The PDK used here is ASAP7 with modified .lib files: the timing, capacitance and power values were changed, while the .lef, .gds and wire RC files are unchanged. All results below are for the modified .lib, and differ from what the original PDK gives.

### src/rtl/sc_pkg.sv
// sc_pkg: shared stochastic-computing types and helpers for the encode and decode ends.
package sc_pkg;
  localparam int SC_WIDTH = 8;
  typedef enum logic [1:0] {IDLE, RUN, DONE} dec_state_t;
  function automatic int unsigned sc_window(input int unsigned w);
    return (32'd1 << w) - 32'd1;
  endfunction
endpackage

### src/rtl/sc_window_counter.sv
// sc_window_counter: clear/enable counter whose last flag marks the increment that completes a window.
module sc_window_counter
  import sc_pkg::*;
#(
  parameter int WIDTH = SC_WIDTH
) (
  input  logic             clk,
  input  logic             reset,
  input  logic             clear,
  input  logic             inc,
  output logic [WIDTH-1:0] count,
  output logic             last
);
  localparam logic [WIDTH-1:0] TERM = WIDTH'(sc_window(WIDTH) - 1);
  always_ff @(posedge clk or posedge reset)
    if (reset) count <= '0;
    else if (clear) count <= '0;
    else if (inc) count <= count + 1'b1;
  assign last = inc && count == TERM;
endmodule

### src/rtl/sc_stream_decoder.sv
// sc_stream_decoder: counts 1s over one full LFSR period of valid samples and reports the binary estimate.
module sc_stream_decoder
  import sc_pkg::*;
#(
  parameter int WIDTH      = SC_WIDTH,
  parameter bit CONTINUOUS = 1'b0
) (
  input  logic             clk,
  input  logic             reset,
  input  logic             start,
  input  logic             abort,
  input  logic             bit_in,
  input  logic             bit_valid,
  output logic             busy,
  output logic             done,
  output logic [WIDTH-1:0] value,
  output logic [WIDTH-1:0] progress
);
  dec_state_t state;
  logic [WIDTH-1:0] prog_cnt, ones_cnt;
  logic run, take, prog_last, unused_ones_last;
  assign run  = state == RUN;
  assign take = run && !abort && bit_valid;
  // Counters sit cleared outside RUN, so every window starts from zero.
  sc_window_counter #(.WIDTH(WIDTH)) u_prog (
    .clk(clk), .reset(reset), .clear(!run), .inc(take), .count(prog_cnt), .last(prog_last)
  );
  sc_window_counter #(.WIDTH(WIDTH)) u_ones (
    .clk(clk), .reset(reset), .clear(!run), .inc(take && bit_in), .count(ones_cnt),
    .last(unused_ones_last)
  );
  assign busy     = run;
  assign progress = run ? prog_cnt : '0;
  always_ff @(posedge clk or posedge reset)
    if (reset) begin
      state <= IDLE;
      done  <= 1'b0;
      value <= '0;
    end else begin
      done <= take && prog_last;
      // The final sample is still in flight in the ones counter, so add it here.
      if (take && prog_last) value <= ones_cnt + WIDTH'(bit_in);
      case (state)
        IDLE:    state <= start && !abort ? RUN : IDLE;
        RUN:     state <= abort ? IDLE : prog_last ? DONE : RUN;
        default: state <= CONTINUOUS && !abort ? RUN : IDLE;
      endcase
    end
endmodule

### config.mk
export PLATFORM = asap7
export DESIGN_NAME = sc_stream_decoder
export DESIGN_NICKNAME = d
export VERILOG_FILES = /design/src/rtl/sc_pkg.sv /design/src/rtl/sc_window_counter.sv /design/src/rtl/sc_stream_decoder.sv
export SDC_FILE = /design/constraint.sdc
export NUM_CORES = 1
export LEC_CHECK = 0
export BUFFER_PORTS_ARGS = -buffer_cell BUFx2_ASAP7_75t_R
export CAP_MARGIN = 10
export CELL_PAD_IN_SITES_DETAIL_PLACEMENT = 0
export CELL_PAD_IN_SITES_GLOBAL_PLACEMENT = 2
export CORE_MARGIN = 1.2
export CORE_UTILIZATION = 35
export CORNER = WC
export CTS_CLUSTER_SIZE = 40
export DETAILED_ROUTE_END_ITERATION = 10
export PLACE_DENSITY = 0.85
export SLEW_MARGIN = 20
export SYNTH_ARGS = -nofsm -noshare
export SYNTH_HDL_FRONTEND = slang
export SYNTH_SLANG_ARGS = --single-unit
export WC_NLDM_LIB_FILES = /design/modified/asap7sc7p5t_AO_RVT_SS_nldm_211120.lib /design/modified/asap7sc7p5t_INVBUF_RVT_SS_nldm_220122.lib /design/modified/asap7sc7p5t_OA_RVT_SS_nldm_211120.lib /design/modified/asap7sc7p5t_SIMPLE_RVT_SS_nldm_211120.lib /design/modified/asap7sc7p5t_SEQ_RVT_SS_nldm_220123.lib
### constraint.sdc
# times in ps, capacitances in fF
create_clock -name clk -period 533 [get_ports clk]
set_clock_uncertainty 5 [all_clocks]
set_input_delay 106.6 -clock clk [delete_from_list [all_inputs] [get_ports clk]]
set_output_delay 106.6 -clock clk [all_outputs]
set_load 5 [all_outputs]
### asap7_excerpts/config.mk
# Some lines of asap7/config.mk
# A value set with ?= is a default, which the design's own settings replace.
export DONT_USE_CELLS          = *x1p*_ASAP7* *xp*_ASAP7*
export DONT_USE_CELLS          += SDF* ICG*
export IO_PLACER_H             ?= M4
export IO_PLACER_V             ?= M5
export MIN_ROUTING_LAYER       ?= M2
export MIN_CLK_ROUTING_LAYER   ?= M4
export MAX_ROUTING_LAYER       ?= M7
### asap7_excerpts/tech.lef
# Some lines of asap7/lef/asap7_tech_1x_201209.lef
LAYER M1
  TYPE ROUTING ;
  DIRECTION VERTICAL ;
  PITCH 0.036 ;
  WIDTH 0.018 ;
END M1
LAYER M2
  TYPE ROUTING ;
  DIRECTION HORIZONTAL ;
  WIDTH 0.018 ;
  PITCH 0.045 0.036 ;
END M2
LAYER M3
  TYPE ROUTING ;
  DIRECTION VERTICAL ;
  PITCH 0.036 ;
  WIDTH 0.018 ;
END M3
LAYER M4
  TYPE ROUTING ;
  DIRECTION HORIZONTAL ;
  PITCH 0.048 ;
  WIDTH 0.024 ;
END M4
LAYER M5
  TYPE ROUTING ;
  DIRECTION VERTICAL ;
  PITCH 0.048 ;
  WIDTH 0.024 ;
END M5
LAYER M6
  TYPE ROUTING ;
  DIRECTION HORIZONTAL ;
  PITCH 0.064 ;
  WIDTH 0.032 ;
END M6
LAYER M7
  TYPE ROUTING ;
  DIRECTION VERTICAL ;
  PITCH 0.064 ;
  WIDTH 0.032 ;
  TYPE ROUTING ;
  DIRECTION VERTICAL ;
END M7
# Some lines of asap7/lef/asap7sc7p5t_28_R_1x_220121a.lef
SITE asap7sc7p5t
  CLASS CORE ;
  SIZE 0.054 BY 0.270 ;
END asap7sc7p5t
### asap7_excerpts/setRC.tcl
# Some lines of asap7/setRC.tcl
# kohm/um and fF/um, for estimates until the routed wires are extracted.
set_layer_rc -layer M2 -resistance 4.62311E-02 -capacitance 1.84542E-01
set_layer_rc -layer M3 -resistance 3.63251E-02 -capacitance 1.53955E-01
set_layer_rc -layer M4 -resistance 2.03083E-02 -capacitance 1.89434E-01
set_layer_rc -layer M5 -resistance 1.93005E-02 -capacitance 1.71593E-01
set_layer_rc -layer M6 -resistance 1.18619E-02 -capacitance 1.76146E-01
set_layer_rc -layer M7 -resistance 1.25311E-02 -capacitance 1.47030E-01
set_wire_rc -signal -resistance 3.23151E-02 -capacitance 1.73323E-01
set_wire_rc -clock -resistance 5.13971E-02 -capacitance 1.44549E-01
### asap7_excerpts/modified/cells.lib
/* modified .lib (not the original values) */
/* Excerpt of the modified library that the flow read. It holds, for a selection of cell families,
   the type with the most total area after synthesis of the first run. Some cells of the worst setup
   path after layout of the first run are included. Some of that path's arcs have their delay table,
   with only the index points near the path's slews and loads. The other tables are samples, cut to
   their first index points. Units and nominal conditions, the same in each file, are given once.
   Other cells, attributes and tables are omitted. */
/* /design/modified/asap7sc7p5t_AO_RVT_SS_nldm_211120.lib (modified) */
library (asap7sc7p5t_AO_RVT_SS_nldm_211120) {
  delay_model : table_lookup;
  capacitive_load_unit (1,ff);
  leakage_power_unit : "1pW";
  time_unit : "1ps";
  voltage_unit : "1V";
  nom_voltage : 0.63;
  lu_table_template (delay_template_7x7_x1) {
    variable_1 : input_net_transition;
    variable_2 : total_output_net_capacitance;
  }
  power_lut_template (power_template_7x7_x1) {
    variable_1 : input_transition_time;
    variable_2 : total_output_net_capacitance;
  }
  cell (AO21x1_ASAP7_75t_R) {
    area : 0.08748;
    leakage_power () {
      value : 1914.68;
    }
    pin (Y) {
      direction : output;
      function : "(A1 * A2) + (B)";
      timing () {
        related_pin : "A1";
        timing_sense : positive_unate;
        timing_type : combinational;
        cell_rise (delay_template_7x7_x1) {
          index_1 ("5, 10, 20");
          index_2 ("0.72, 1.44, 2.88");
          values ( \
            "29.1912, 35.4029, 46.8472", \
            "30.685, 36.9004, 48.343", \
            "33.5742, 39.749, 51.1955" \
          );
        }
      }
      internal_power () {
        related_pin : "B";
        when : "(!A1 * !A2)";
        rise_power (power_template_7x7_x1) {
          index_1 ("5, 10");
          index_2 ("0.72, 1.44, 2.88");
          values ( \
            "0.0553202, 0.0571349, 0.0585218", \
            "0.0537177, 0.0556027, 0.0571206" \
          );
        }
      }
    }
    pin (A1) {
      direction : input;
      capacitance : 0.612262;
      rise_capacitance : 0.612262;
      fall_capacitance : 0.603401;
    }
    pin (A2) {
      direction : input;
      capacitance : 0.62862;
      rise_capacitance : 0.628337;
      fall_capacitance : 0.62862;
    }
    pin (B) {
      direction : input;
      capacitance : 0.629678;
      rise_capacitance : 0.625156;
      fall_capacitance : 0.629678;
    }
  }
}
/* /design/modified/asap7sc7p5t_INVBUF_RVT_SS_nldm_220122.lib (modified) */
library (asap7sc7p5t_INVBUF_RVT_SS_nldm_211120) {
  lu_table_template (delay_template_7x7_x1) {
    variable_1 : input_net_transition;
    variable_2 : total_output_net_capacitance;
  }
  cell (BUFx2_ASAP7_75t_R) {
    area : 0.0729;
    leakage_power () {
      value : 2621.4;
    }
    pin (Y) {
      direction : output;
      function : "A";
      timing () {
        related_pin : "A";
        timing_sense : positive_unate;
        timing_type : combinational;
        cell_rise (delay_template_7x7_x1) {
          index_1 ("20, 40, 80");
          index_2 ("2.88, 5.76, 11.52");
          values ( \
            "26.7295, 34.0783, 48.2828", \
            "31.9169, 39.2725, 53.4133", \
            "39.7757, 47.2278, 61.4682" \
          );
        }
      }
    }
    pin (A) {
      direction : input;
      capacitance : 0.41533;
      rise_capacitance : 0.41533;
      fall_capacitance : 0.415227;
    }
  }
  cell (INVx1_ASAP7_75t_R) {
    area : 0.04374;
    leakage_power () {
      value : 912.234;
    }
    pin (Y) {
      direction : output;
      function : "!A";
      timing () {
        related_pin : "A";
        timing_sense : negative_unate;
        timing_type : combinational;
        cell_fall (delay_template_7x7_x1) {
          index_1 ("80, 160");
          index_2 ("0.72, 1.44");
          values ( \
            "19.1374, 25.4814", \
            "25.8971, 34.6571" \
          );
        }
      }
    }
    pin (A) {
      direction : input;
      capacitance : 0.538252;
      rise_capacitance : 0.538252;
      fall_capacitance : 0.537644;
    }
  }
}
/* /design/modified/asap7sc7p5t_OA_RVT_SS_nldm_211120.lib (modified) */
library (asap7sc7p5t_OA_RVT_SS_nldm_211120) {
  lu_table_template (delay_template_7x7_x1) {
    variable_1 : input_net_transition;
    variable_2 : total_output_net_capacitance;
  }
  cell (OA21x2_ASAP7_75t_R) {
    area : 0.10206;
    leakage_power () {
      value : 2595.51;
    }
    pin (Y) {
      direction : output;
      function : "(A1 * B) + (A2 * B)";
      timing () {
        related_pin : "A1";
        timing_sense : positive_unate;
        timing_type : combinational;
        cell_rise (delay_template_7x7_x1) {
          index_1 ("5, 10, 20");
          index_2 ("1.44, 2.88");
          values ( \
            "30.1973, 35.9995", \
            "31.7284, 37.5386", \
            "35.1807, 40.9632" \
          );
        }
      }
    }
    pin (A1) {
      direction : input;
      capacitance : 0.548915;
      rise_capacitance : 0.543914;
      fall_capacitance : 0.548915;
    }
    pin (A2) {
      direction : input;
      capacitance : 0.580929;
      rise_capacitance : 0.580929;
      fall_capacitance : 0.580095;
    }
    pin (B) {
      direction : input;
      capacitance : 0.568821;
      rise_capacitance : 0.568821;
      fall_capacitance : 0.562335;
    }
  }
}
/* /design/modified/asap7sc7p5t_SIMPLE_RVT_SS_nldm_211120.lib (modified) */
library (asap7sc7p5t_SIMPLE_RVT_SS_nldm_211120) {
  lu_table_template (delay_template_7x7_x1) {
    variable_1 : input_net_transition;
    variable_2 : total_output_net_capacitance;
  }
  power_lut_template (power_template_7x7_x1) {
    variable_1 : input_transition_time;
    variable_2 : total_output_net_capacitance;
  }
  cell (AND3x1_ASAP7_75t_R) {
    area : 0.08748;
    leakage_power () {
      value : 1583.19;
    }
    pin (Y) {
      direction : output;
      function : "(A * B * C)";
      timing () {
        related_pin : "A";
        timing_sense : positive_unate;
        timing_type : combinational;
        cell_rise (delay_template_7x7_x1) {
          index_1 ("5, 10, 20");
          index_2 ("0.72, 1.44, 2.88");
          values ( \
            "35.2757, 41.6928, 52.8257", \
            "36.6072, 42.9865, 54.1512", \
            "39.6594, 46.0575, 57.2143" \
          );
        }
      }
      internal_power () {
        related_pin : "C";
        rise_power (power_template_7x7_x1) {
          index_1 ("5, 10");
          index_2 ("0.72, 1.44");
          values ( \
            "0.0638091, 0.0661803", \
            "0.0622863, 0.0646048" \
          );
        }
      }
    }
    pin (A) {
      direction : input;
      capacitance : 0.515748;
      rise_capacitance : 0.514223;
      fall_capacitance : 0.515748;
    }
    pin (B) {
      direction : input;
      capacitance : 0.480465;
      rise_capacitance : 0.480465;
      fall_capacitance : 0.471865;
    }
    pin (C) {
      direction : input;
      capacitance : 0.479722;
      rise_capacitance : 0.479722;
      fall_capacitance : 0.46946;
    }
  }
  cell (NAND2x1_ASAP7_75t_R) {
    area : 0.08748;
    leakage_power () {
      value : 1203.48;
    }
    pin (Y) {
      direction : output;
      function : "(!A) + (!B)";
      timing () {
        related_pin : "A";
        timing_sense : negative_unate;
        timing_type : combinational;
        cell_rise (delay_template_7x7_x1) {
          index_1 ("5, 10, 20");
          index_2 ("0.72, 1.44, 2.88");
          values ( \
            "16.4549, 21.6725, 31.8878", \
            "18.2623, 23.5247, 33.7825", \
            "22.1512, 27.3817, 37.6398" \
          );
        }
      }
    }
    pin (A) {
      direction : input;
      capacitance : 0.878654;
      rise_capacitance : 0.878654;
      fall_capacitance : 0.847799;
    }
    pin (B) {
      direction : input;
      capacitance : 0.878222;
      rise_capacitance : 0.878134;
      fall_capacitance : 0.878222;
    }
  }
  cell (NOR2x1_ASAP7_75t_R) {
    area : 0.08748;
    leakage_power () {
      value : 2664.48;
    }
    pin (Y) {
      direction : output;
      function : "(!A * !B)";
      timing () {
        related_pin : "A";
        timing_sense : negative_unate;
        timing_type : combinational;
        cell_rise (delay_template_7x7_x1) {
          index_1 ("5, 10");
          index_2 ("0.72, 1.44, 2.88");
          values ( \
            "16.3153, 21.7559, 32.5184", \
            "18.2249, 23.7058, 34.5125" \
          );
        }
      }
    }
    pin (A) {
      direction : input;
      capacitance : 0.921401;
      rise_capacitance : 0.89483;
      fall_capacitance : 0.921401;
    }
    pin (B) {
      direction : input;
      capacitance : 0.936541;
      rise_capacitance : 0.936541;
      fall_capacitance : 0.934852;
    }
  }
  cell (OR3x1_ASAP7_75t_R) {
    area : 0.08748;
    leakage_power () {
      value : 2151.11;
    }
    pin (Y) {
      direction : output;
      function : "(A) + (B) + (C)";
      timing () {
        related_pin : "B";
        timing_sense : positive_unate;
        timing_type : combinational;
        cell_fall (delay_template_7x7_x1) {
          index_1 ("10, 20, 40");
          index_2 ("2.88, 5.76, 11.52");
          values ( \
            "50.5083, 63.9963, 88.887", \
            "52.346, 65.8381, 90.7323", \
            "56.1119, 69.6182, 94.4994" \
          );
        }
      }
    }
    pin (A) {
      direction : input;
      capacitance : 0.483278;
      rise_capacitance : 0.483278;
      fall_capacitance : 0.482626;
    }
    pin (B) {
      direction : input;
      capacitance : 0.449595;
      rise_capacitance : 0.443792;
      fall_capacitance : 0.449595;
    }
    pin (C) {
      direction : input;
      capacitance : 0.450053;
      rise_capacitance : 0.442191;
      fall_capacitance : 0.450053;
    }
  }
  cell (TIEHIx1_ASAP7_75t_R) {
    area : 0.04374;
    leakage_power () {
      value : 2.20061;
    }
    pin (H) {
      direction : output;
      function : "1";
    }
  }
  cell (XNOR2x2_ASAP7_75t_R) {
    area : 0.16038;
    leakage_power () {
      value : 4231.15;
    }
    pin (Y) {
      direction : output;
      function : "(A * B) + (!A * !B)";
      timing () {
        related_pin : "A";
        timing_sense : positive_unate;
        timing_type : combinational;
        when : "B";
        cell_rise (delay_template_7x7_x1) {
          index_1 ("5, 10, 20");
          index_2 ("1.44, 2.88");
          values ( \
            "25.1362, 29.7751", \
            "26.1794, 30.8199", \
            "28.2354, 32.8674" \
          );
        }
      }
    }
    pin (A) {
      direction : input;
      capacitance : 0.974366;
      rise_capacitance : 0.973487;
      fall_capacitance : 0.974366;
    }
    pin (B) {
      direction : input;
      capacitance : 0.927494;
      rise_capacitance : 0.927494;
      fall_capacitance : 0.83554;
    }
  }
}
/* /design/modified/asap7sc7p5t_SEQ_RVT_SS_nldm_220123.lib (modified) */
library (asap7sc7p5t_SEQ_RVT_SS_nldm_220123) {
  lu_table_template (delay_template_7x7) {
    variable_1 : input_net_transition;
    variable_2 : total_output_net_capacitance;
  }
  power_lut_template (passive_power_template_7x1) {
    variable_1 : input_transition_time;
  }
  cell (DFFASRHQNx1_ASAP7_75t_R) {
    area : 0.37908;
    leakage_power () {
      value : 7287.99;
    }
    pin (QN) {
      direction : output;
      function : "IQN";
      timing () {
        related_pin : "CLK";
        timing_sense : non_unate;
        timing_type : rising_edge;
        cell_rise (delay_template_7x7) {
          index_1 ("20, 40, 80, 160");
          index_2 ("5.76, 11.52");
          values ( \
            "137.411, 180.082", \
            "145.031, 187.77", \
            "157.023, 199.751", \
            "173.958, 216.687" \
          );
        }
      }
    }
    pin (CLK) {
      direction : input;
      capacitance : 0.516439;
      rise_capacitance : 0.516439;
      fall_capacitance : 0.515741;
      internal_power () {
        when : "(!D * !RESETN * !SETN * !QN)";
        rise_power (passive_power_template_7x1) {
          index_1 ("5, 10, 20");
          values ( \
            "0.146465, 0.14538, 0.143662" \
          );
        }
      }
    }
    pin (D) {
      direction : input;
      capacitance : 0.628095;
      rise_capacitance : 0.628095;
      fall_capacitance : 0.620815;
    }
    pin (RESETN) {
      direction : input;
      capacitance : 0.83779;
      rise_capacitance : 0.83779;
      fall_capacitance : 0.834269;
    }
    pin (SETN) {
      direction : input;
      capacitance : 1.22143;
      rise_capacitance : 1.22143;
      fall_capacitance : 1.22082;
    }
    ff (IQN,IQNN) {
      clear : "!SETN";
      clocked_on : "CLK";
      next_state : "!D";
      preset : "!RESETN";
    }
  }
}
# results with the modified .lib
The excerpt's cells in the synthesized netlist of the first run:

Instances and area
* DFFASRHQNx1: number 26, area of all instances 9.856 um^2
* AND3x1: number 18, area of all instances 1.575 um^2
* AO21x1: number 16, area of all instances 1.400 um^2
* INVx1: number 28, area of all instances 1.225 um^2
* OR3x1: number 12, area of all instances 1.050 um^2
* OA21x2: number 9, area of all instances 0.919 um^2
* XNOR2x2: number 5, area of all instances 0.802 um^2
* BUFx2: number 7, area of all instances 0.510 um^2
* NAND2x1: number 3, area of all instances 0.262 um^2
* NOR2x1: number 2, area of all instances 0.175 um^2
* TIEHIx1: number 1, area of all instances 0.044 um^2
* types not in the excerpt (18): number 38, area of all instances 4.928 um^2
* all cells: number 165, area of all instances 22.745 um^2

Worst setup path after layout of the first run, arc by arc:

With extracted wires. A load is pins plus wire; the timer also models wire resistance, so a delay can differ from the table's value at that load.

* path kind: reg2out
* launch clock arrival: 56.9 ps

Arcs
* DFFASRHQNx1: timing arc CLK -> QN, transitions rise -> rise, input wire delay 0.0 ps, input slew 55.9 ps, output load 7.50 fF, cell delay 161.8 ps
* INVx1: timing arc A -> Y, transitions rise -> fall, input wire delay 0.5 ps, input slew 142.2 ps, output load 0.94 fF, cell delay 26.9 ps
* OR3x1: timing arc B -> Y, transitions fall -> fall, input wire delay 0.0 ps, input slew 30.3 ps, output load 5.23 fF, cell delay 64.6 ps
* INVx2: timing arc A -> Y, transitions fall -> rise, input wire delay 1.2 ps, input slew 58.0 ps, output load 6.21 fF, cell delay 34.1 ps
* BUFx2: timing arc A -> Y, transitions rise -> rise, input wire delay 0.9 ps, input slew 45.3 ps, output load 5.12 fF, cell delay 38.4 ps

* arrival: 385.8 ps
* data required time: 421.4 ps
* path slack: 35.6 ps

# results with the modified .lib
==> impl_metrics.py, run 1 <==
metrics = {
    "status": {
        "run_status": "completed",
    },
    "global_routing": {
        "grt.overflow.total": 0,
        "grt_pass1_wl_um": 726,
        "grt_usage": 0.0502,
        "grt_max_degree": 27,
        "grt_pass1_vias": 1502,
    },
    "floorplan": {
        "rows": 29,
        "die_w_um": 10.5,
        "dieArea_um2": 109,
        "start_util": 0.363,
        "core_um2": 62.6,
        "ios": 24,
        "fp.dieH_um": 10.5,
    },
    "worst_setup_path": {
        "r2r-start": "done$_DFF_PP0_",
        "crit_buf_inv": 3,
        "slowest_delay_ps": 162,
        "critPathTopFamily": "flip-flops",
        "cp_slowest_cell": "DFFASRHQNx1",
        "reg2reg_depth": 3,
        "arrival_ps": 386,
        "ff2ff_setup_slack_ps": 109,
        "start_kind": "flip-flop",
        "end_kind": "primary output",
        "path_cells": "INVx1, OR3x1, INVx2, BUFx2",
        "path_class": "reg -> out",
        "crit_required_ps": 421,
        "critical_path_depth": 4,
        "cp-endpoint": "progress[1]",
        "cp-startpoint": "done$_DFF_PP0_",
        "r2r_end": "value[2]$_DFFE_PP0P_",
        "cp_max_fo": 11,
    },
    "cts": {
        "cts_sinks": 26,
        "post-cts-setup-buffers": 0,
        "clk_latency_ps": 57,
        "tritoncts": "done",
        "clk_pin_slew_ps": 56,
        "cts_hold_buf": 0,
        "cts_max_level": 1,
        "clockBufferDepth": 2,
        "cts_made_buffers": 3,
        "ctsRootBufferMaster": "BUFx2",
        "ctsResizeCount": 0,
    },
    "place": {
        "hpwl_um": 334,
        "gp_congestion": 0.512,
        "portBuffers": 23,
        "pre_cts_ws_ps": 111,
    },
    "timing": {
        "slew_violations": 0,
        "relSlewSlack": 0.555,
        "tns_ps": 0,
        "min_period_over_period": 0.933,
        "finalWorstSetupSlack_ps": 35.6,
        "tightest_slew_ps": 142,
        "hold_violations": 0,
        "period_minus_slack_ps": 497,
        "timing.fmax_ghz": 2.01,
        "setup_viol": 0,
        "rsz0062_at_grt": "no",
    },
    "cells_and_area": {
        "final_common_cell": "INVx1",
        "final_nets": 218,
        "antenna_cells": 0,
        "multi_input_area_um2": 10.9,
        "num-fill-cells": 342,
        "synthToLayoutAreaGrowth_pct": 18.5,
        "drive_gt1_frac": 0.314,
        "layout.area.seq_um2": 9.86,
        "final_cell_mix": "28 x INVx1, 26 x BUFx2, 26 x DFFASRHQNx1, 26 x TIEHIx1, 18 x AND3x1",
    },
    "synthesis": {
        "syn_area_um2": 22.7,
        "synth.distinct_cells": 29,
        "synth_cells": 165,
        "syn_avg_cell_area_um2": 0.138,
        "yosys.area.top_type": "DFFASRHQNx1",
        "yosys.area.top_type_share": 0.433,
        "synth-seq-area-share": 0.433,
        "ys_ff_latch": 26,
        "ys_warn_count": 1,
        "ys_top_cells_by_area": "DFFASRHQNx1 43%, AND3x1 6.9%, AO21x1 6.2%",
    },
    "routing": {
        "drtIter0Drc": 19,
        "viasPerCell": 5.91,
        "num_vias": 1585,
        "drtPass1Iterations": 3,
        "wire_per_inst_um": 1.64,
        "drc": 0,
        "postRouteAntennaNets": 0,
        "routed_wl_um": 439,
    },
    "power": {
        "pwr-share-seq": 0.418,
        "ir_worst_vdd_uv": 638,
        "swShare": 0.470,
        "power_frac_comb": 0.169,
        "cellPowerDensity_nw_per_um2": 1570,
        "clkPwrFrac": 0.413,
        "p_int_w": 0.0000220,
        "p_sw_w": 0.0000198,
        "p_leak_nw": 386,
    },
    "hold_path": {
        "hp-class": "in -> async",
    },
    "flow_run": {
        "cap_viol_max_count": 0,
    },
}
[state kept, by name, indices dropped and copies added, names as in the netlist]
register	flops
done	1
state	1
u_ones.count	8
u_prog.count	8
value	8
[cells by family (layout without fill, tap and decap cells)]
kind of cell,count (synthesis),in the layout,share of synthesized area
simple gates,59,59,0.253
xor+xnor,10,10,0.0705
flops,26,26,0.433
buf+inv,37,57,0.0853
compound gates,32,32,0.156
other cells,1,26,0.00192
[per-stage QoR]
step	std cells	instance area, µm²	utilization	total power (W)	hold WS [ps]
after floorplan	190	23.8	-	0.0000237	117
after global placement	265	26.7	0.427	0.0000255	123
after detailed placement	265	26.7	0.427	0.0000254	124
after CTS	268	26.9	0.431	0.0000427	59.0
after global routing	268	26.9	0.431	0.0000444	59.3
final	268	26.9	0.431	0.0000422	58.0
[cell type report]
class	instances	share of cell area
timing repair buffer	25	0.0687
multi-input combinational	101	0.405
tie	26	0.0422
tap	58	0.0628
clock buffer	3	0.00812
sequential	26	0.366
inverter	29	0.0476
[power groups by stage]
stage | Combinational, W | Sequential [W] | Clock, W
global placement | 0.00000722 | 0.0000182 | 0
finish | 0.00000715 | 0.0000176 | 0.0000174
CTS | 0.00000719 | 0.0000176 | 0.0000179
floorplan | 0.00000562 | 0.0000181 | 0
global route | 0.00000764 | 0.0000177 | 0.0000191
detailed placement | 0.00000716 | 0.0000183 | 0
[layer usage]
metal	up-vias	global-route usage	wire (µm)
M2	886	0.117	194
M4	18	0.00804	21
M1	623	-	-
M7	-	0	0
M5	0	0.0193	17
M3	58	0.0990	205
M6	0	0	0
[worst min path at each step]
stage	slack, ps	to	depth (start not counted)
2_1_floorplan	117	u_ones.count[3]$_DFFE_PP0P_	3
3_5_place_dp	124	value[5]$_DFFE_PP0P_	3
5_1_grt	59	value[6]$_DFFE_PP0P_	3
4_1_cts	59	u_prog.count[0]$_DFFE_PP0P_	3
3_3_place_gp	123	value[7]$_DFFE_PP0P_	3
6_report	58	u_prog.count[1]$_DFFE_PP0P_	3
[worst reg2reg max path: stages, from the launching register on]
cell         delay, ps
DFFASRHQNx1        162
AND5x1             135
AO21x1              61
OA21x2              34
[synth_stat cells, drive strengths merged]
library cell and instances:
NOR3 1, AO21 16, OR4 5, DFFASRHQN 26
AO31 3, AOI211 1, OAI21 2, NOR2 2
OR3 13, AND4 2, OA21 9, BUF 8
OA211 1, INV 29, AND5 3, TIEHI 1
AND3 19, OR5 3, XOR2 5, NAND2 3
AND2 8, XNOR2 5
No activity file was read; power rests on OpenSTA's default activity.
==> inputs of run 2 (changes only) <==
- CORE_UTILIZATION: 35 -> 34
- PLACE_DENSITY: 0.85 -> 0.86
- clock period: 533 -> 410 ps (I/O delays scaled with it)
# results with the modified .lib
==> run 2 against run 1 <==
Non-clock buffer count increased by 18. Register-to-register slack got worse by 79 ps. Combinational power increased by 45%. Final area increased by 6.5%. Power increased by 37%. Setup slack got worse by 30 ps. Clock power increased by 41%. Critical path depth increased by 2. Die area increased by 2.3%. First-iteration DRC count increased by 68%. Final cell count increased by 7.1%. Via count increased by 6.8%. Largest cell class unchanged.
==> impl_metrics.py, run 2 (synthesized netlist as in run 1, its figures left out) <==
metrics = {
    "worst_setup_path": {
        "path_cells": "BUFx3, INVx2, BUFx6f, NAND2x1, INVx2, BUFx2",
        "cp_slowest_cell": "DFFASRHQNx1",
        "end_kind": "primary output",
        "reg2reg_depth": 5,
        "arrival_ps": 317,
        "r2r-start": "u_prog.count[2]$_DFFE_PP0P_",
        "crit_required_ps": 323,
        "slowest_delay_ps": 120,
        "cp_max_fo": 7,
        "path_class": "reg -> out",
        "cpMostUsedCell": "INVx2",
        "ff2ff_setup_slack_ps": 30,
        "start_kind": "flip-flop",
        "r2r_end": "value[4]$_DFFE_PP0P_",
        "critPathTopFamily": "flip-flops",
        "crit_buf_inv": 5,
    },
    "power": {
        "ir_worst_vdd_uv": 935,
        "p_sw_w": 0.0000275,
        "p_int_w": 0.0000298,
        "cellPowerDensity_nw_per_um2": 2010,
        "clkPwrFrac": 0.426,
        "pwr-share-seq": 0.395,
        "swShare": 0.477,
        "p_leak_nw": 454,
        "power.total_w": 0.0000578,
        "power_frac_comb": 0.179,
    },
    "routing": {
        "postRouteAntennaNets": 0,
        "drtIter0Drc": 32,
        "viasPerCell": 5.90,
        "routed_wl_um": 472,
        "wire_per_inst_um": 1.64,
        "num_vias": 1692,
        "drtPass1Iterations": 2,
        "drc": 0,
    },
    "floorplan": {
        "fp.dieH_um": 10.6,
        "dieArea_um2": 112,
        "die_w_um": 10.6,
        "core_um2": 63.4,
        "start_util": 0.359,
        "rows": 29,
        "ios": 24,
    },
    "timing": {
        "tightest_slew_ps": 108,
        "hold_violations": 0,
        "tns_ps": 0,
        "period_minus_slack_ps": 404,
        "min_period_over_period": 0.986,
        "setup_viol": 0,
        "slew_violations": 0,
        "timing.fmax_ghz": 2.47,
        "rsz0062_at_grt": "yes",
        "relSlewSlack": 0.664,
        "timing.hold.ws_ps": 30.6,
    },
    "flow_run": {
        "cap_viol_max_count": 0,
    },
    "cells_and_area": {
        "drive_gt1_frac": 0.380,
        "antenna_cells": 0,
        "final_nets": 236,
        "final_cell_mix": "26 x INVx1, 26 x DFFASRHQNx1, 26 x TIEHIx1, 24 x BUFx2, 21 x BUFx3",
        "fin_util": 0.452,
        "finalInstanceArea_um2": 28.7,
        "largest_registers": "u_ones.count x8, u_prog.count x8, value x8",
        "synthToLayoutAreaGrowth_pct": 26.2,
    },
    "global_routing": {
        "grt_pass1_wl_um": 746,
        "grt_max_degree": 27,
        "grt_usage": 0.0524,
        "grt_pass1_vias": 1570,
        "grt.overflow.total": 0,
    },
    "cts": {
        "clk_latency_ps": 59,
        "ctsRootBufferMaster": "BUFx2",
        "clockBufferDepth": 2,
        "cts_hold_buf": 0,
        "tritoncts": "done",
        "cts_sinks": 26,
        "cts_made_buffers": 3,
        "cts_max_level": 1,
        "clk_pin_slew_ps": 59,
    },
    "place": {
        "gp_congestion": 0.548,
        "portBuffers": 23,
        "hpwl_um": 363,
        "placed_area_um2": 27.7,
    },
    "hold_path": {
        "hp-class": "in -> async",
    },
    "status": {
        "run_status": "completed",
    },
}
==> run 2: repair_timing <==
item,in CTS,in global routing
setup buffers,3,4
pin swaps,0,0
setup endpoints to repair,2,7
hold endpoints to repair,0,0
resized for setup,0,4
==> run 2: final cells by class <==
class                   count  area [µm²]
well taps                  58        1.69
clock inverters             1      0.0583
tie cells                  26        1.14
multi-input cells         101        10.9
repair buffers             43        3.51
flip-flops and latches     26        9.86
fillers                   343        34.7
inverters                  29        1.31
clock buffers               3       0.219
==> run 2: tightest hold or removal path: stages <==
cell and delay [ps]:
BUFx2 17, INVx1 7, BUFx3 51
==> run 2: layer usage <==
metal / GRT usage / share of wire / wire length [µm]
M4: 0.00944 / 0.068 / 32
M5: 0.0184 / 0.032 / 15
M3: 0.0997 / 0.48 / 225
M7: 0 / 0 / 0
M2: 0.127 / 0.42 / 198
M6: 0 / 0 / 0
==> run 2: worst max path at each step <==
stage,start,to,slack (ps),cells past startpoint
2_1_floorplan,u_prog.count[3]$_DFFE_PP0P_,value[0]$_DFFE_PP0P_,28,4
3_3_place_gp,u_ones.count[1]$_DFFE_PP0P_,u_ones.count[5]$_DFFE_PP0P_,40,4
3_5_place_dp,u_ones.count[1]$_DFFE_PP0P_,u_ones.count[5]$_DFFE_PP0P_,34,4
4_1_cts,state[0]$_DFF_PP0_,progress[7],0.4,4
5_1_grt,state[0]$_DFF_PP0_,busy,-8,6
6_report,state[0]$_DFF_PP0_,busy,6,6
==> run 2: power groups by stage <==
stage	registers (W)	logic, W	clock network [W]
detailed placement	0.0000236	0.00000969	0
finish	0.0000228	0.0000104	0.0000246
CTS	0.0000228	0.00000976	0.0000253
global route	0.0000228	0.0000111	0.0000265
global placement	0.0000236	0.00000965	0
floorplan	0.0000235	0.00000723	0
==> run 2: per-stage QoR <==
stage	instances	setup WS [ps]
after detailed placement	276	34.1
after CTS	283	0.388
after global routing	287	-7.58
after global placement	276	39.8
final	287	5.67
after floorplan	190	27.6
==> inputs of run 3 (changes only) <==
- CORE_ASPECT_RATIO: default -> 0.8
# results with the modified .lib
==> run 3 against run 2 <==
Sequential power hardly changed. Power is 0.39% higher. Critical endpoint is now progress[7]. Global-route usage is 0.18 points lower. Critical path type unchanged. Register-to-register slack worse by 5 ps. Critical path depth fell by 2. Flip-flop and latch count unchanged. Worst hold slack worse by 1.5 ps. Die area is 0.21% higher. Final area increased by 0.20%.
==> impl_metrics.py, run 3 (synthesized netlist as in run 1, its figures left out) <==
metrics = {
    "worst_setup_path": {
        "reg2reg_depth": 5,
        "cp-startpoint": "state[0]$_DFF_PP0_",
        "cp_max_fo": 8,
        "r2r_end": "value[0]$_DFFE_PP0P_",
        "crit_required_ps": 323,
        "arrival_ps": 311,
        "start_kind": "flip-flop",
        "end_kind": "primary output",
        "ff2ff_setup_slack_ps": 25,
        "r2r-start": "u_prog.count[1]$_DFFE_PP0P_",
        "path_class": "reg -> out",
    },
    "cts": {
        "clk_pin_slew_ps": 63,
        "clk_latency_ps": 61,
        "clockBufferDepth": 2,
        "ctsRootBufferMaster": "BUFx2",
        "cts_made_buffers": 3,
        "cts_max_level": 1,
        "cts_sinks": 26,
        "tritoncts": "done",
    },
    "power": {
        "ir_worst_vdd_uv": 881,
        "p_leak_nw": 470,
        "power.total_w": 0.0000580,
        "cellPowerDensity_nw_per_um2": 2020,
    },
    "floorplan": {
        "die_w_um": 11.5,
        "rows": 26,
        "core_um2": 63.7,
        "ios": 24,
        "fp.dieH_um": 9.72,
        "dieArea_um2": 112,
        "start_util": 0.357,
    },
    "cells_and_area": {
        "antenna_cells": 0,
        "drive_gt1_frac": 0.382,
        "synthToLayoutAreaGrowth_pct": 26.4,
        "final_cell_mix": "27 x INVx1, 26 x DFFASRHQNx1, 26 x TIEHIx1, 23 x BUFx3, 19 x BUFx2",
        "final_common_cell": "INVx1",
        "finalInstanceArea_um2": 28.8,
        "final_nets": 235,
        "fin_util": 0.451,
        "largest_registers": "u_ones.count x8, u_prog.count x8, value x8",
    },
    "timing": {
        "hold_violations": 0,
        "rsz0062_at_grt": "yes",
        "min_period_over_period": 0.970,
        "tightest_slew_ps": 165,
        "timing.fmax_ghz": 2.52,
        "tns_ps": 0,
        "slew_violations": 0,
        "period_minus_slack_ps": 398,
        "setup_viol": 0,
        "relSlewSlack": 0.484,
    },
    "global_routing": {
        "grt_pass1_vias": 1518,
        "grt.overflow.total": 0,
        "grt_usage": 0.0507,
        "grt_pass1_wl_um": 740,
        "grt_max_degree": 16,
    },
    "status": {
        "run_status": "completed",
    },
    "routing": {
        "wl_m2_um": 198,
        "viasPerCell": 6.12,
        "drc": 0,
        "num_vias": 1714,
        "drtPass1Iterations": 2,
        "postRouteAntennaNets": 0,
        "wire_per_inst_um": 1.65,
        "routed.top_layer": "M5",
        "drtIter0Drc": 18,
        "routed_wl_um": 462,
        "m4_length_um": 32,
        "wl_m3_um": 213,
    },
    "place": {
        "placed_area_um2": 27.6,
        "gp_congestion": 0.554,
        "hpwl_um": 364,
        "portBuffers": 23,
    },
    "flow_run": {
        "cap_viol_max_count": 0,
    },
    "hold_path": {
        "hp-class": "in -> async",
    },
}
[run 3: layout make-up]
class | instances | area (µm²)
sequential | 26 | 9.86
inverter | 29 | 1.31
timing repair buffer | 42 | 3.59
clock buffer | 3 | 0.219
tie | 26 | 1.14
clock inverter | 1 | 0.0875
fill | 354 | 34.9
multi-input combinational | 101 | 11.0
tap | 52 | 1.52
[run 3: timing repair]
item	4_1_cts	5_1_grt
hold buffers	0	0
pin swaps	0	1
setup buffers	2	3
setup endpoints to repair	3	9
resized for setup	3	12
[run 3: how the worst max path moves through the flow]
| stage | depth (start not counted) | slack (ps) | endpoint |
|---|---|---|---|
| floorplan | 4 | 28 | value[0]$_DFFE_PP0P_ |
| global placement | 4 | 40 | value[1]$_DFFE_PP0P_ |
| detailed placement | 4 | 36 | value[2]$_DFFE_PP0P_ |
| CTS | 4 | 2 | progress[7] |
| global route | 4 | -2 | busy |
| finish | 4 | 12 | progress[7] |
[run 3: critical path, stage by stage (launching register included)]
cell and delay, ps:
DFFASRHQNx1 120, INVx1 30, BUFx6f 27, AND3x1 43
BUFx3 30
[run 3: metrics by stage]
stage                     setup slack (ps)  std cells  hold slack, ps
after global routing                 -1.86        280            29.1
after floorplan                       27.6        190             115
after CTS                             2.44        277            29.0
after global placement                40.2        271             113
final                                 12.4        280            29.0
after detailed placement              35.6        271             114
[run 3: where the power goes]
| group | total (W) | switching (W) | leakage [nW] | internal [W] |
|---|---|---|---|---|
| Combinational | 0.00000996 | 0.00000706 | 378 | 0.00000252 |
| Sequential | 0.0000228 | 0.000000248 | 86.0 | 0.0000224 |
| Clock | 0.0000253 | 0.0000201 | 5.76 | 0.00000510 |
[run 3: metal layers]
metal | vias to the layer above | track usage
M6 | 0 | 0
M5 | 0 | 0.0192
M2 | 969 | 0.123
M4 | 17 | 0.0130
M7 | - | 0
M3 | 70 | 0.0921
M1 | 658 | -
